$ cat config.mk
export PLATFORM = ihp-sg13g2
export DESIGN_NAME = sw_debounce
export DESIGN_NICKNAME = d
export VERILOG_FILES = /design/src/rtl/sw_debounce_pkg.sv /design/src/rtl/sw_debounce_bit.sv /design/src/rtl/sw_debounce.sv
export SDC_FILE = /design/constraint.sdc
export NUM_CORES = 1
export LEC_CHECK = 0
export BUFFER_PORTS_ARGS = -buffer_cell sg13g2_buf_1
export CORE_MARGIN = 20
export CORE_UTILIZATION = 47
export CTS_CLUSTER_SIZE = 4
export DETAILED_ROUTE_END_ITERATION = 16
export PLACE_DENSITY_LB_ADDON = 0.08
export SLEW_MARGIN = 20
export SYNTH_ARGS = -nofsm -noshare
export SYNTH_HDL_FRONTEND = slang
export SYNTH_SLANG_ARGS = --single-unit
export TNS_END_PERCENT = 5
$ cat constraint.sdc
create_clock -name i_clk -period 2.9 [get_ports i_clk]
set_clock_uncertainty 0.15 [all_clocks]
set_input_delay 0.58 -clock i_clk [delete_from_list [all_inputs] [get_ports i_clk]]
set_output_delay 0.58 -clock i_clk [all_outputs]
set_load 0.1 [all_outputs]
$ cat src/rtl/sw_debounce_pkg.sv
// Shared io package for the switch input block: default sizing of the
// debouncer and the LSU address of the switch-status (change mask) register.
package sw_debounce_pkg;

  localparam int          SW_TICK_DIV_DEF   = 4;
  localparam int          SW_N_SAMPLES_DEF  = 3;
  localparam int          SW_W_DEF          = 32;
  localparam logic [31:0] SW_STATUS_ADDR    = 32'h1000_0010;

endpackage

$ cat src/rtl/sw_debounce_bit.sv
// One switch bit: 2-flop synchronizer, sample history and accepted level.
// With SW_DEBOUNCE_EN defined the level only moves when the history is
// unanimous; otherwise the level is the synchronizer output registered once.
// o_update is high in the cycle before o_level takes a new value, so the
// parent can register its change pulse and mask on the same edge.
module sw_debounce_bit
  import sw_debounce_pkg::*;
#(
  parameter int N_SAMPLES = SW_N_SAMPLES_DEF
) (
  input  logic i_clk,
  input  logic i_rst,
`ifdef SW_DEBOUNCE_EN
  input  logic i_tick,
`endif
  input  logic i_sw,
  output logic o_level,
  output logic o_update
);

  logic sync1;
  logic sync2;
  logic level_next;

  // Two-flop synchronizer for the raw asynchronous switch.
  always_ff @(posedge i_clk or posedge i_rst) begin
    if (i_rst) begin
      sync1 <= 1'b0;
      sync2 <= 1'b0;
    end else begin
      sync1 <= i_sw;
      sync2 <= sync1;
    end
  end

`ifdef SW_DEBOUNCE_EN
  logic [N_SAMPLES-1:0] hist;

  // Shift the synchronized value into the history on sample ticks only.
  always_ff @(posedge i_clk or posedge i_rst) begin
    if (i_rst) begin
      hist <= '0;
    end else if (i_tick) begin
      hist <= {hist[N_SAMPLES-2:0], sync2};
    end
  end

  // Unanimous history moves the level; mixed history holds it.
  always_comb begin
    level_next = o_level;
    if (&hist) begin
      level_next = 1'b1;
    end else if (~|hist) begin
      level_next = 1'b0;
    end
  end
`else
  logic cfg_unused;
  assign cfg_unused = (N_SAMPLES == 0);

  // Without debouncing the level simply follows the synchronizer.
  always_comb begin
    level_next = sync2;
  end
`endif

  assign o_update = level_next ^ o_level;

  // Accepted level register.
  always_ff @(posedge i_clk or posedge i_rst) begin
    if (i_rst) begin
      o_level <= 1'b0;
    end else begin
      o_level <= level_next;
    end
  end

endmodule

$ cat src/rtl/sw_debounce.sv
// Switch debouncer for the core's io_sw_i load path.
// Optional feature macro: SW_DEBOUNCE_EN (prescaler + per-bit histories).
// Without it each bit is synchronized and registered once (3-cycle latency).
// o_sw_change pulses in the cycle o_io_sw shows a new value; o_change_mask
// is sticky per bit and cleared by i_clr_change, with set winning over clear.
module sw_debounce
  import sw_debounce_pkg::*;
#(
  parameter int TICK_DIV  = SW_TICK_DIV_DEF,
  parameter int N_SAMPLES = SW_N_SAMPLES_DEF,
  parameter int SW_W      = SW_W_DEF
) (
  input  logic            i_clk,
  input  logic            i_rst,
  input  logic [SW_W-1:0] i_io_sw,
  input  logic            i_clr_change,
  output logic [SW_W-1:0] o_io_sw,
  output logic            o_sw_change,
  output logic [SW_W-1:0] o_change_mask
);

  logic [SW_W-1:0] update;
  logic            change_q;
  logic [SW_W-1:0] mask_q;

`ifdef SW_DEBOUNCE_EN
  localparam int             PW       = (TICK_DIV > 1) ? $clog2(TICK_DIV) : 1;
  localparam logic [PW-1:0]  PRE_LAST = PW'(TICK_DIV - 1);

  logic [PW-1:0] pre_cnt;
  logic          tick;

  assign tick = (pre_cnt == PRE_LAST);

  // Free-running sample prescaler, 0..TICK_DIV-1.
  always_ff @(posedge i_clk or posedge i_rst) begin
    if (i_rst) begin
      pre_cnt <= '0;
    end else if (tick) begin
      pre_cnt <= '0;
    end else begin
      pre_cnt <= pre_cnt + 1'b1;
    end
  end
`else
  logic cfg_unused;
  assign cfg_unused = (TICK_DIV == 0);
`endif

  for (genvar k = 0; k < SW_W; k++) begin : g_bit
    sw_debounce_bit #(
      .N_SAMPLES (N_SAMPLES)
    ) u_bit (
      .i_clk    (i_clk),
      .i_rst    (i_rst),
`ifdef SW_DEBOUNCE_EN
      .i_tick   (tick),
`endif
      .i_sw     (i_io_sw[k]),
      .o_level  (o_io_sw[k]),
      .o_update (update[k])
    );
  end

  // Change pulse and sticky mask update on the same edge as the levels.
  always_ff @(posedge i_clk or posedge i_rst) begin
    if (i_rst) begin
      change_q <= 1'b0;
      mask_q   <= '0;
    end else begin
      change_q <= |update;
      mask_q   <= (i_clr_change ? '0 : mask_q) | update;
    end
  end

  assign o_sw_change   = change_q;
  assign o_change_mask = mask_q;

endmodule
$ cat ihp-sg13g2_excerpts/config.mk
# Some lines of ihp-sg13g2/config.mk
# A value set with ?= is a default, which the design's own settings replace.
export DONT_USE_CELLS += \
sg13g2_lgcp_1 \
sg13g2_sighold \
sg13g2_slgcp_1 \
sg13g2_dfrbp_2
export IO_PLACER_V ?= Metal2
export IO_PLACER_H ?= Metal3
export CORE_MARGIN ?= 17.5
export PLACE_DENSITY ?= 0.65
export MIN_ROUTING_LAYER    ?= Metal2
export MAX_ROUTING_LAYER    ?= Metal5
$ cat ihp-sg13g2_excerpts/tech.lef
# Some lines of ihp-sg13g2/lef/sg13g2_tech.lef
LAYER Metal1
  TYPE ROUTING ;
  DIRECTION HORIZONTAL ;
  PITCH 0.42 ;
  WIDTH 0.16 ;
END Metal1
LAYER Metal2
  TYPE ROUTING ;
  DIRECTION VERTICAL ;
  PITCH 0.48 ;
  WIDTH 0.20 ;
END Metal2
LAYER Metal3
  TYPE ROUTING ;
  DIRECTION HORIZONTAL ;
  PITCH 0.42 ;
  WIDTH 0.20 ;
END Metal3
LAYER Metal4
  TYPE ROUTING ;
  DIRECTION VERTICAL ;
  PITCH 0.48 ;
  WIDTH 0.20 ;
END Metal4
LAYER Metal5
  TYPE ROUTING ;
  DIRECTION HORIZONTAL ;
  PITCH 0.42 ;
  WIDTH 0.20 ;
END Metal5
# Some lines of ihp-sg13g2/lef/sg13g2_stdcell.lef
SITE CoreSite
  CLASS CORE ;
  SIZE 0.48 BY 3.78 ;
END CoreSite
$ cat ihp-sg13g2_excerpts/setRC.tcl
# Some lines of ihp-sg13g2/setRC.tcl
# Resistance in kohm and capacitance in pF, per um of wire. Final timing uses extracted values instead.
set_layer_rc -layer Metal2 -resistance 2.53519E-03 -capacitance 1.69121E-04
set_layer_rc -layer Metal3 -resistance 1.54329E-03 -capacitance 1.82832E-04
set_layer_rc -layer Metal4 -resistance 6.31424E-04 -capacitance 1.66454E-04
set_layer_rc -layer Metal5 -resistance 6.84051E-04 -capacitance 8.57431E-05
set_wire_rc -signal -resistance 2.07259E-03 -capacitance 1.73072E-04
set_wire_rc -clock -resistance 2.48603E-03 -capacitance 1.44812E-04
$ cat ihp-sg13g2_excerpts/cells.lib
/* Excerpt of the cell library that the flow read, with its values unchanged. It holds, for a
   selection of cell families, the type with the most instances after synthesis of the first run. It
   also covers part of the worst setup path after synthesis of the first run. Some of that path's
   arcs have their delay table, with only the index points near the path's slews and loads. Further
   tables are examples, with their first few index points only. Everything else is left out. */
/* ihp-sg13g2/lib/sg13g2_stdcell_typ_1p20V_25C.lib */
library (sg13g2_stdcell_typ_1p20V_25C) {
  delay_model : table_lookup;
  capacitive_load_unit (1,pf);
  leakage_power_unit : "1pW";
  time_unit : "1ns";
  voltage_unit : "1V";
  nom_temperature : 25;
  nom_voltage : 1.2;
  operating_conditions (sg13g2_stdcell_typ_1p20V_25C) {
    process : 1;
    temperature : 25;
    voltage : 1.2;
  }
  power_lut_template (POWER_7x7ds1) {
    variable_1 : input_transition_time;
    variable_2 : total_output_net_capacitance;
  }
  lu_table_template (TIMING_DELAY_7x7ds1) {
    variable_1 : input_net_transition;
    variable_2 : total_output_net_capacitance;
  }
  power_lut_template (passive_POWER_7x1ds1) {
    variable_1 : input_transition_time;
  }
  cell (sg13g2_buf_1) {
    area : 7.2576;
    cell_leakage_power : 110.317;
    pin (X) {
      direction : "output";
      function : "A";
      timing () {
        related_pin : "A";
        timing_sense : positive_unate;
        timing_type : combinational;
        cell_rise (TIMING_DELAY_7x7ds1) {
          index_1 ("0.0186, 0.0966, 0.174");
          index_2 ("0.039, 0.0648, 0.108");
          values ( \
            "0.158891, 0.230819, 0.350969", \
            "0.192875, 0.26469, 0.385024", \
            "0.214343, 0.286279, 0.406452" \
          );
        }
      }
    }
    pin (A) {
      direction : "input";
      capacitance : 0.00226339;
    }
  }
  cell (sg13g2_dfrbpq_1) {
    area : 48.9888;
    cell_leakage_power : 510.516;
    pin (Q) {
      direction : "output";
      function : "IQ";
      timing () {
        related_pin : "CLK";
        timing_sense : non_unate;
        timing_type : rising_edge;
        cell_rise (TIMING_DELAY_7x7ds1) {
          index_1 ("0.0186, 0.0966, 0.174");
          index_2 ("0.001, 0.0234");
          values ( \
            "0.156312, 0.221556", \
            "0.193883, 0.259702", \
            "0.219552, 0.28525" \
          );
        }
      }
    }
    pin (CLK) {
      direction : "input";
      capacitance : 0.00276968;
      internal_power () {
        rise_power (passive_POWER_7x1ds1) {
          index_1 ("0.0186, 0.0966, 0.174");
          values ( \
            "0.0110468, 0.0106605, 0.0106869" \
          );
        }
      }
    }
    pin (D) {
      direction : "input";
      capacitance : 0.00141962;
    }
    pin (RESET_B) {
      direction : "input";
      capacitance : 0.00508666;
    }
    ff (IQ,IQN) {
      clear : "RESET_B'";
      clocked_on : "CLK";
      next_state : "D";
    }
  }
  cell (sg13g2_inv_1) {
    area : 5.4432;
    cell_leakage_power : 63.0032;
    pin (Y) {
      direction : "output";
      function : "!(A)";
    }
    pin (A) {
      direction : "input";
      capacitance : 0.00286745;
    }
  }
  cell (sg13g2_xnor2_1) {
    area : 14.5152;
    cell_leakage_power : 194.767;
    pin (Y) {
      direction : "output";
      function : "!(A^B)";
      internal_power () {
        related_pin : "B";
        rise_power (POWER_7x7ds1) {
          index_1 ("0.0186, 0.0966");
          index_2 ("0.001, 0.0234, 0.039");
          values ( \
            "0.00795466, 0.0079216, 0.00774113", \
            "0.00761747, 0.00777512, 0.00773681" \
          );
        }
      }
    }
    pin (A) {
      direction : "input";
      capacitance : 0.00562179;
    }
    pin (B) {
      direction : "input";
      capacitance : 0.00508831;
    }
  }
}
; ---- The excerpt's cells in the synthesized netlist of the first run
[synth_cell_usage]
columns = cell_type, count, area_um2
row1 = dfrbpq_1, 129, 6319.6
row2 = buf_1, 36, 261.3
row3 = inv_1, 33, 179.6
row4 = xnor2_1, 32, 464.5
row5 = types not in the excerpt (5), 44, 411.9
row6 = all cells, 274, 7636.8

; ---- Slew, load and delay along the worst setup path after synthesis of the first run
; Ideal clock, no wire load.
[synth_launch]
path_type = register to output
launch_clock_arrival_ns = 0.0000
[synth_path_arcs]
columns = cell_type, pins, edges, input_slew_ns, load_cap_pF, arc_delay_ns, t_out_ns
row1 = dfrbpq_1, CLK to Q, rise to rise, 0.0000, 0.0074, 0.1660, 0.1660
row2 = buf_1, A to X, rise to rise, 0.0417, 0.1000, 0.3388, 0.5048
[synth_capture]
t_arrival_ns = 0.5048
t_required_ns = 2.1700
path_slack_ns = 1.6652

==> impl_metrics.tcl, run 1 <==
set metrics [dict create \
    die_y_um 167 \
    fillers 793 \
    wl_um 11100 \
    tap_cells 0 \
    synth_most_common_cell "dfrbpq_1" \
    cap_viol_max_count 0 \
    worstMarginPinSlew_ns 0.442 \
    ys_top_cells_by_count "dfrbpq_1 (129), buf_1 (36), inv_1 (33)" \
    wl_per_cell_um 26.9 \
    postCtsSetupBuffers 0 \
    synth_flop_cell "dfrbpq_1" \
    cts_sinks 129 \
    synth_top_area_share_pct 82.8 \
    die_w_um 167 \
    route.metal3.wl_um 5120 \
    gp_congestion 0.519 \
    finalSetupViolations 0 \
    hpwl_um 8370 \
    synth_cells 274 \
    p_leak_uw 0.483 \
    cts-root-buf "buf_4" \
    finalSetupTns_ns 0 \
    fin_nets 447 \
    violations "max-fanout violations" \
    metal2Wirelength_um 5930 \
    vdd_drop_max_mv 4.05 \
    power_uw 4160 \
    cp-start-kind "flip-flop" \
    numCtsBuffers 49 \
    grt_usage_pct 5.55 \
    yosysTopAreaCell "dfrbpq_1" \
    num_rows 33 \
    cts_hold_buf 0 \
    ys_top_cells_by_area "dfrbpq_1 (83%), xnor2_1 (6.1%), o21ai_1 (3.8%)" \
    area_growth_pct 19.6 \
    yosys_warnings 1 \
    final_util_pct 57.6 \
    drt_iter0_drc 36 \
    overflow 0 \
    clock_path_buffers 3 \
    cp_slowest_stage_delay_ns 0.37 \
    drtAntennaViolNets 0 \
    drc 0 \
    crit_chain "buf_1" \
    antenna_found_initial 0 \
    place_ws_ns 1.18 \
    maxSlewHeadroom_pct 82.4 \
    ys_ff_latch 129 \
    crit_buf_inv 1 \
    syn_nets 309 \
    synth_sequential_area_ratio_pct 82.8 \
    n_antenna_cell 0 \
    h-tree-depth 5 \
    worstPathRequired_ns 2.17 \
    hold_viol 0 \
    first_pass_iters 4 \
    fmax_mhz 583 \
    post-route-min-period_ns 1.72 \
    cts_tree "built" \
    status "finished, violations left" \
    post-route-period-util_pct 59.2 \
    cts_resized 0 \
    yosys.cell_types.count 9 \
    drv_fanout 1 \
    clk_latency_ns 0.42 \
    vias 2208 \
    crit_family "buffers and inverters" \
    core_um2 15900 \
    synth_area_um2 7640 \
    wl_metal4_um 9 \
    clk_pin_slew_ns 0.04 \
    grt_pass1_wl_um 17200 \
    crit_path_max_fanout 2 \
    drive_gt1_share_pct 12.4 \
    hold_class "flip-flop to flip-flop" \
    rsz0062_at_grt "false" \
    endpoint_kind "output port" \
    slowest_stage "buf_1" \
    initial_core_util_pct 48.1 \
    maxSlewViolCount 0 \
    cp_data_arrival_time_ns 0.99 \
    grt_max_degree 17 \
    critPathKind "flip-flop to output port" \
    fin_ws_ns 1.18 \
    r2r_slack_ns 1.73 \
    synth.avg_cell_area_um2 27.9 \
    first_global_vias 2548 \
    port_buffers 99 \
    vias_per_cell 5.37 \
    design.die.area_um2 28000 \
    ioPinCount 100 \
    powerDensity_nw_per_um2 455 \
]
[where the power goes]
group          switching, uW  total (uW)  internal [uW]
clock                    471        1290            818
sequential              33.3        2490           2460
combinational            322         380           58.0
[layer usage]
metal,up-vias,share of wire (%),global-route usage [%]
Metal2,981,54,13.8
Metal1,1224,-,-
Metal3,3,46,8.95
Metal4,0,0.081,0
Metal5,-,0,0
[final cells by class]
class / instances / area (um^2) / area share, %
Clock inverter: 1 / 5.44 / 0.0596
Sequential cell: 129 / 6320 / 69.2
Inverter: 33 / 181 / 1.99
Timing Repair Buffer: 123 / 894 / 9.79
Clock buffer: 49 / 856 / 9.38
Multi-Input combinational cell: 76 / 876 / 9.59
[flip-flops by register name (all words and copies together), names as in the netlist]
name	flops
g_bit.u_bit.level_next	32
g_bit.u_bit.o_level	32
g_bit.u_bit.sync1	32
o_change_mask	32
o_sw_change	1
[logic make-up (layout without fill, tap and decap cells)]
group | Yosys count | count (layout) | share of synthesized area (%)
buffers and inverters | 69 | 206 | 5.77
XOR/XNOR | 32 | 32 | 6.08
flip-flops | 129 | 129 | 82.8
AND/OR/NAND/NOR | 12 | 12 | 1.59
AO/OA/AOI/OAI | 32 | 32 | 3.80
[path summary, 6_finish.rpt]
check                                   startpoint                         to  cells after the start
max                        g_bit[28].u_bit.o_level                o_io_sw[28]                      1
min                           g_bit[7].u_bit.sync1  g_bit[7].u_bit.level_next                      0
max reg2reg                g_bit[14].u_bit.o_level                o_sw_change                      4
min reg2reg                   g_bit[7].u_bit.sync1  g_bit[7].u_bit.level_next                      0
max in group asynchronous                    i_rst    g_bit[18].u_bit.o_level                      5
min in group asynchronous                    i_rst      g_bit[24].u_bit.sync1                      2
[per-stage QoR]
step           cells  hold WS, ns  cell area, um^2
2_1_floorplan    274       0.0336             7640
3_3_place_gp     361       0.0344             8270
3_5_place_dp     361       0.0342             8270
4_1_cts          411       0.0415             9130
5_1_grt          411       0.0403             9130
6_report         411       0.0405             9130
[cells in the final DEF (no fill, tap or decap)]
master,netlist,layout
buf_8,0,16
o21ai_1,32,32
nand3_1,1,1
inv_1,33,33
nor4_1,1,1
xnor2_1,32,32
nand4_1,8,8
nor2_1,2,2
buf_4,0,33
dfrbpq_1,129,129
inv_2,0,1
buf_1,36,122
buf_2,0,1
(Power assumes the default switching activity.)
==> run 2, diff against run 1 <==
--- a/config.mk
+++ b/config.mk
@@ -5,9 +5,10 @@
 export SDC_FILE = /design/constraint.sdc
 export NUM_CORES = 1
 export LEC_CHECK = 0
+export ABC_AREA = 1
 export BUFFER_PORTS_ARGS = -buffer_cell sg13g2_buf_1
 export CORE_MARGIN = 20
-export CORE_UTILIZATION = 47
+export CORE_UTILIZATION = 52
 export CTS_CLUSTER_SIZE = 4
 export DETAILED_ROUTE_END_ITERATION = 16
 export PLACE_DENSITY_LB_ADDON = 0.08
==> constraint.sdc (replaced) <==
create_clock -name i_clk -period 1.8 [get_ports i_clk]
set_clock_uncertainty 0.15 [all_clocks]
set_input_delay 0.36 -clock i_clk [delete_from_list [all_inputs] [get_ports i_clk]]
set_output_delay 0.36 -clock i_clk [all_outputs]
set_load 0.1 [all_outputs]
==> impl_metrics.tcl, run 2 <==
set metrics [dict create \
    yosysTopAreaCell "dfrbpq_1" \
    metal2Wirelength_um 6550 \
    hpwl_um 8470 \
    r2r_slack_ns 0.85 \
    pwr-share-clk_pct 30.9 \
    cts-root-buf "buf_4" \
    wl_um 11900 \
    clock_path_buffers 3 \
    antenna_found_initial 0 \
    ys_top_cells_by_count "dfrbpq_1 (129), buf_1 (33), inv_1 (33)" \
    post-route-min-period_ns 1.50 \
    fmax_mhz 667 \
    fin_nets 504 \
    synth_sequential_area_ratio_pct 81.6 \
    hold_class "input pin to asynchronous set/reset pin" \
    cp-start-kind "flip-flop" \
    hold_viol 0 \
    grt_usage_pct 6.57 \
    synth.avg_cell_area_um2 26.4 \
    top_layer "Metal4" \
    synth_most_common_cell "dfrbpq_1" \
    synth_flop_cell "dfrbpq_1" \
    pwr-share-seq_pct 59.2 \
    cts_resized 0 \
    final_cell_mix "dfrbpq_1 (129), buf_1 (126), inv_1 (33), buf_4 (33)" \
    design.die.area_um2 26300 \
    placedCellCount 386 \
    drv_fanout 1 \
    cts_tree "built" \
    p_int_uw 5410 \
    die_w_um 162 \
    cts_sinks 129 \
    finalSetupViolations 0 \
    maxSlewHeadroom_pct 82.6 \
    ys_ff_latch 129 \
    first_global_vias 2830 \
    syn_nets 328 \
    drc 0 \
    finalSetupTns_ns 0 \
    cp_slowest_stage_delay_ns 0.36 \
    cap_viol_max_count 0 \
    n_antenna_cell 0 \
    grt_max_degree 17 \
    r2r_start "g_bit[4].u_bit.o_level" \
    cp_data_arrival_time_ns 0.99 \
    route.metal3.wl_um 5360 \
    yosys_warnings 1 \
    worstPathRequired_ns 1.29 \
    synth_cells 293 \
    vias 2396 \
    overflow 0 \
    vias_per_cell 5.12 \
    endpoint_kind "output port" \
    ff2ff_path_depth 6 \
    crit_family "buffers and inverters" \
    wl_metal4_um 39 \
    slowest_stage "buf_1" \
    first_pass_iters 4 \
    p_leak_uw 0.353 \
    yosys.cell_types.count 8 \
    critPathKind "flip-flop to output port" \
    swShare_pct 20.1 \
    postCtsSetupBuffers 0 \
    finalNonFillerCells 468 \
    synth_area_um2 7750 \
    violations "max-fanout violations" \
    reg2reg_to "o_sw_change" \
    tap_cells 0 \
    crit_buf_inv 1 \
    rsz0062_at_grt "false" \
    die_y_um 162 \
    num_rows 31 \
    status "finished, violations left" \
    post-route-period-util_pct 83.3 \
    h-tree-depth 5 \
    worstMarginPinSlew_ns 0.437 \
    wl_per_cell_um 25.5 \
    ioPinCount 100 \
    synth_top_area_share_pct 81.6 \
    final_common_cell "dfrbpq_1" \
    area_growth_pct 26.7 \
    clk_latency_ns 0.42 \
    pwr-share-comb_pct 9.9 \
    initial_core_util_pct 54.4 \
    vdd_drop_max_mv 6.61 \
    crit_chain "buf_1" \
    drtAntennaViolNets 0 \
    final_util_pct 68.9 \
    drt_iter0_drc 69 \
    port_buffers 99 \
    clk_pin_slew_ns 0.04 \
    grt_pass1_wl_um 18900 \
    switchingPower_uw 1360 \
    power_uw 6770 \
    core_um2 14200 \
    drive_gt1_share_pct 11.3 \
    ys_top_cells_by_area "dfrbpq_1 (82%), xnor2_1 (6.0%), o21ai_1 (3.7%)" \
    gp_congestion 0.519 \
    powerDensity_nw_per_um2 691 \
    fillers 620 \
    maxSlewViolCount 0 \
    numCtsBuffers 49 \
    crit_path_max_fanout 2 \
]
run 2: cell families after synthesis:
family,Yosys count,share of synthesized area [%]
DFF,129,81.6
buffers and inverters,69,5.76
AOI/OAI and AO/OA,32,3.75
xor gates and xnor gates,32,6.00
and+or+nand+nor,31,2.90
run 2: worst max-delay path by stage:
stage	slack, ns	endpoint	depth (start not counted)	start
6_report	0.30	o_io_sw[12]	1	g_bit[12].u_bit.o_level
5_1_grt	0.24	o_io_sw[11]	1	g_bit[11].u_bit.o_level
3_3_place_gp	0.59	g_bit[5].u_bit.o_level	4	i_rst
4_1_cts	0.28	o_io_sw[12]	1	g_bit[12].u_bit.o_level
2_1_floorplan	0.52	g_bit[0].u_bit.level_next	1	i_rst
3_5_place_dp	0.55	o_change_mask[9]	4	i_rst
run 2: routing by layer:
layer   vias up  GRT usage [%]
Metal1     1342              -
Metal4        0              0
Metal3        6           10.5
Metal2     1048           16.5
Metal5        -              0
run 2: area by class of cell:
cell class	instances	area, um^2	area share, %
repair buffers	161	1460	14.9
inverters	33	185	1.89
clock buffers	49	856	8.73
multi-input cells	95	980	9.99
flip-flops and latches	129	6320	64.4
clock inverters	1	5.44	0.0555
run 2: power groups by stage:
stage	Clock [uW]	Sequential, uW	Combinational (uW)
2_1_floorplan	0	4300	254
3_3_place_gp	0	4040	631
3_5_place_dp	0	4050	634
4_1_cts	2120	4010	679
5_1_grt	2270	4020	710
6_report	2090	4010	671
run 2: worst register-to-register path, stage delays in order, from the launching register on:
cell and delay [ns]:
dfrbpq_1 0.19, xnor2_1 0.12, nand2_1 0.08, nor2_1 0.09, nand2_1 0.08, nor2_1 0.07, nand2_1 0.05
run 2: metrics by stage:
stage               setup WS (ns)  hold slack, ns  cell area, um^2
finish                      0.301          0.0282             9810
global route                0.242         0.00215             9810
CTS                         0.278          0.0150             9810
detailed placement          0.550          0.0342             8430
global placement            0.587          0.0339             8430
floorplan                   0.522          0.0336             7750
run 2: timing repair:
action | CTS | global route
endpoints found under the hold margin | 32 | 0
hold buffers | 32 | 0
setup endpoints to repair | 0 | 0
==> run 3, diff against run 2 <==
--- a/config.mk
+++ b/config.mk
@@ -8,7 +8,7 @@
 export ABC_AREA = 1
 export BUFFER_PORTS_ARGS = -buffer_cell sg13g2_buf_1
 export CORE_MARGIN = 20
-export CORE_UTILIZATION = 52
+export CORE_UTILIZATION = 47
 export CTS_CLUSTER_SIZE = 4
 export DETAILED_ROUTE_END_ITERATION = 16
 export PLACE_DENSITY_LB_ADDON = 0.08
==> constraint.sdc (replaced) <==
create_clock -name i_clk -period 1.3 [get_ports i_clk]
set_clock_uncertainty 0.15 [all_clocks]
set_input_delay 0.26 -clock i_clk [delete_from_list [all_inputs] [get_ports i_clk]]
set_output_delay 0.26 -clock i_clk [all_outputs]
set_load 0.1 [all_outputs]
==> impl_metrics.tcl, run 3 (same netlist as run 2, synthesis figures left out) <==
set metrics [dict create \
    design.die.area_um2 28400 \
    wl_um 12200 \
    post-route-min-period_ns 1.25 \
    cap_viol_max_count 0 \
    finalNonFillerCells 471 \
    clk_latency_ns 0.42 \
    maxSlewViolCount 0 \
    metal2Wirelength_um 6710 \
    antenna_found_initial 0 \
    drt_iter0_drc 46 \
    hold_class "flip-flop to flip-flop" \
    final_common_cell "dfrbpq_1" \
    vias 2423 \
    cts_sinks 129 \
    cp-start-kind "flip-flop" \
    fmax_mhz 803 \
    critPathKind "flip-flop to output port" \
    whs_path_depth 0 \
    cp_slowest_stage_delay_ns 0.22 \
    rsz0062_at_grt "false" \
    grt_pass1_wl_um 18900 \
    overflow 0 \
    p_leak_uw 0.447 \
    first_pass_iters 4 \
    reg2reg_to "o_sw_change" \
    drv_fanout 1 \
    h-tree-depth 5 \
    fin_nets 507 \
    grt_usage_pct 6.07 \
    core_um2 16000 \
    cts_tree "built" \
    worstPathRequired_ns 0.89 \
    hold_viol 0 \
    wl_metal4_um 58 \
    die_w_um 168 \
    n_antenna_cell 0 \
    hpwl_um 8810 \
    endpoint_kind "output port" \
    maxSlewHeadroom_pct 91.0 \
    powerDensity_nw_per_um2 927 \
    min_to "g_bit[24].u_bit.level_next" \
    finalSetupViolations 0 \
    grt_max_degree 17 \
    first_global_vias 2831 \
    crit_start "o_change_mask[15]" \
    power_uw 9470 \
    final_cell_mix "dfrbpq_1 (129), buf_4 (69), buf_1 (55)" \
    top_layer "Metal4" \
    drtAntennaViolNets 0 \
    gp_congestion 0.514 \
    vias_per_cell 5.14 \
    slowest_stage "buf_2" \
    placedCellCount 387 \
    status "finished, violations left" \
    numCtsBuffers 49 \
    violations "max-fanout violations" \
    r2r_slack_ns 0.35 \
    ioPinCount 100 \
    r2r_start "g_bit[4].u_bit.level_next" \
    drc 0 \
    die_y_um 168 \
    worstMarginPinSlew_ns 0.226 \
    cp_data_arrival_time_ns 0.84 \
    vdd_drop_max_mv 25.2 \
    crit_family "buffers and inverters" \
    cts-root-buf "buf_4" \
    crit_chain "buf_2" \
    tap_cells 0 \
    ff2ff_path_depth 6 \
    finalSetupTns_ns 0 \
    min_from "g_bit[24].u_bit.sync1" \
    area_growth_pct 31.8 \
    num_rows 33 \
    route.metal3.wl_um 5400 \
    wl_per_cell_um 25.8 \
    post-route-period-util_pct 95.8 \
    crit_buf_inv 1 \
    initial_core_util_pct 48.5 \
    path_depth 1 \
    port_buffers 99 \
    drive_gt1_share_pct 26.5 \
    clock_path_buffers 3 \
    clk_pin_slew_ns 0.03 \
    crit_path_max_fanout 2 \
]
==> run 3: changes by cell type in the layout (fill, tap and decap cells not counted), sizes merged <==
cell / delta
buf: +1
dlygate4sd3: +2
==> run 3: per-layer routing <==
layer / global-route usage [%] / vias up
Metal5: 0 / -
Metal4: 0 / 0
Metal3: 9.81 / 19
Metal2: 15.1 / 1055
Metal1: - / 1349
==> run 3: what timing repair did <==
action,in CTS,in global routing
setup buffers,0,0
resized for setup,0,36
endpoints found under the setup margin,0,36
hold buffers,34,0
endpoints found under the hold margin,35,0
==> run 3: stage by stage <==
step                utilization [%]  hold slack, ns  cell area, um^2  setup slack [ns]
finish                         63.8          0.0419            10200            0.0540
global route                   63.8          0.0399            10200          0.000199
CTS                            62.6          0.0394            10000            0.0126
detailed placement             53.8          0.0342             8590             0.221
global placement               53.8          0.0338             8590             0.247
floorplan                         -          0.0336             7750             0.122
==> run 3: cell type report <==
class | count | area, um^2
multi-input combinational | 95 | 980
clock buffer | 49 | 856
sequential | 129 | 6320
fill | 733 | 5780
timing repair buffer | 164 | 1860
clock inverter | 1 | 5.44
inverter | 33 | 185
==> run 3: worst register-to-register path, stage delays in order (launching register included) <==
cell and delay [ns]:
dfrbpq_1 0.19, xnor2_1 0.13, nand2_1 0.08, nor2_1 0.09, nand2_1 0.07, nor2_1 0.08
nand2_1 0.06
==> run 3: worst max path at each step <==
stage               slack, ns                         to
finish                   0.05          o_change_mask[15]
global route           0.0002                o_io_sw[16]
CTS                      0.01                 o_io_sw[1]
detailed placement       0.22    g_bit[30].u_bit.o_level
global placement         0.25          o_change_mask[27]
floorplan                0.12  g_bit[0].u_bit.level_next
==> run 3: report_power, final <==
part	internal, uW	total, uW	switching, uW
logic	274	1020	742
registers	5480	5560	79.8
clock network	1820	2890	1060
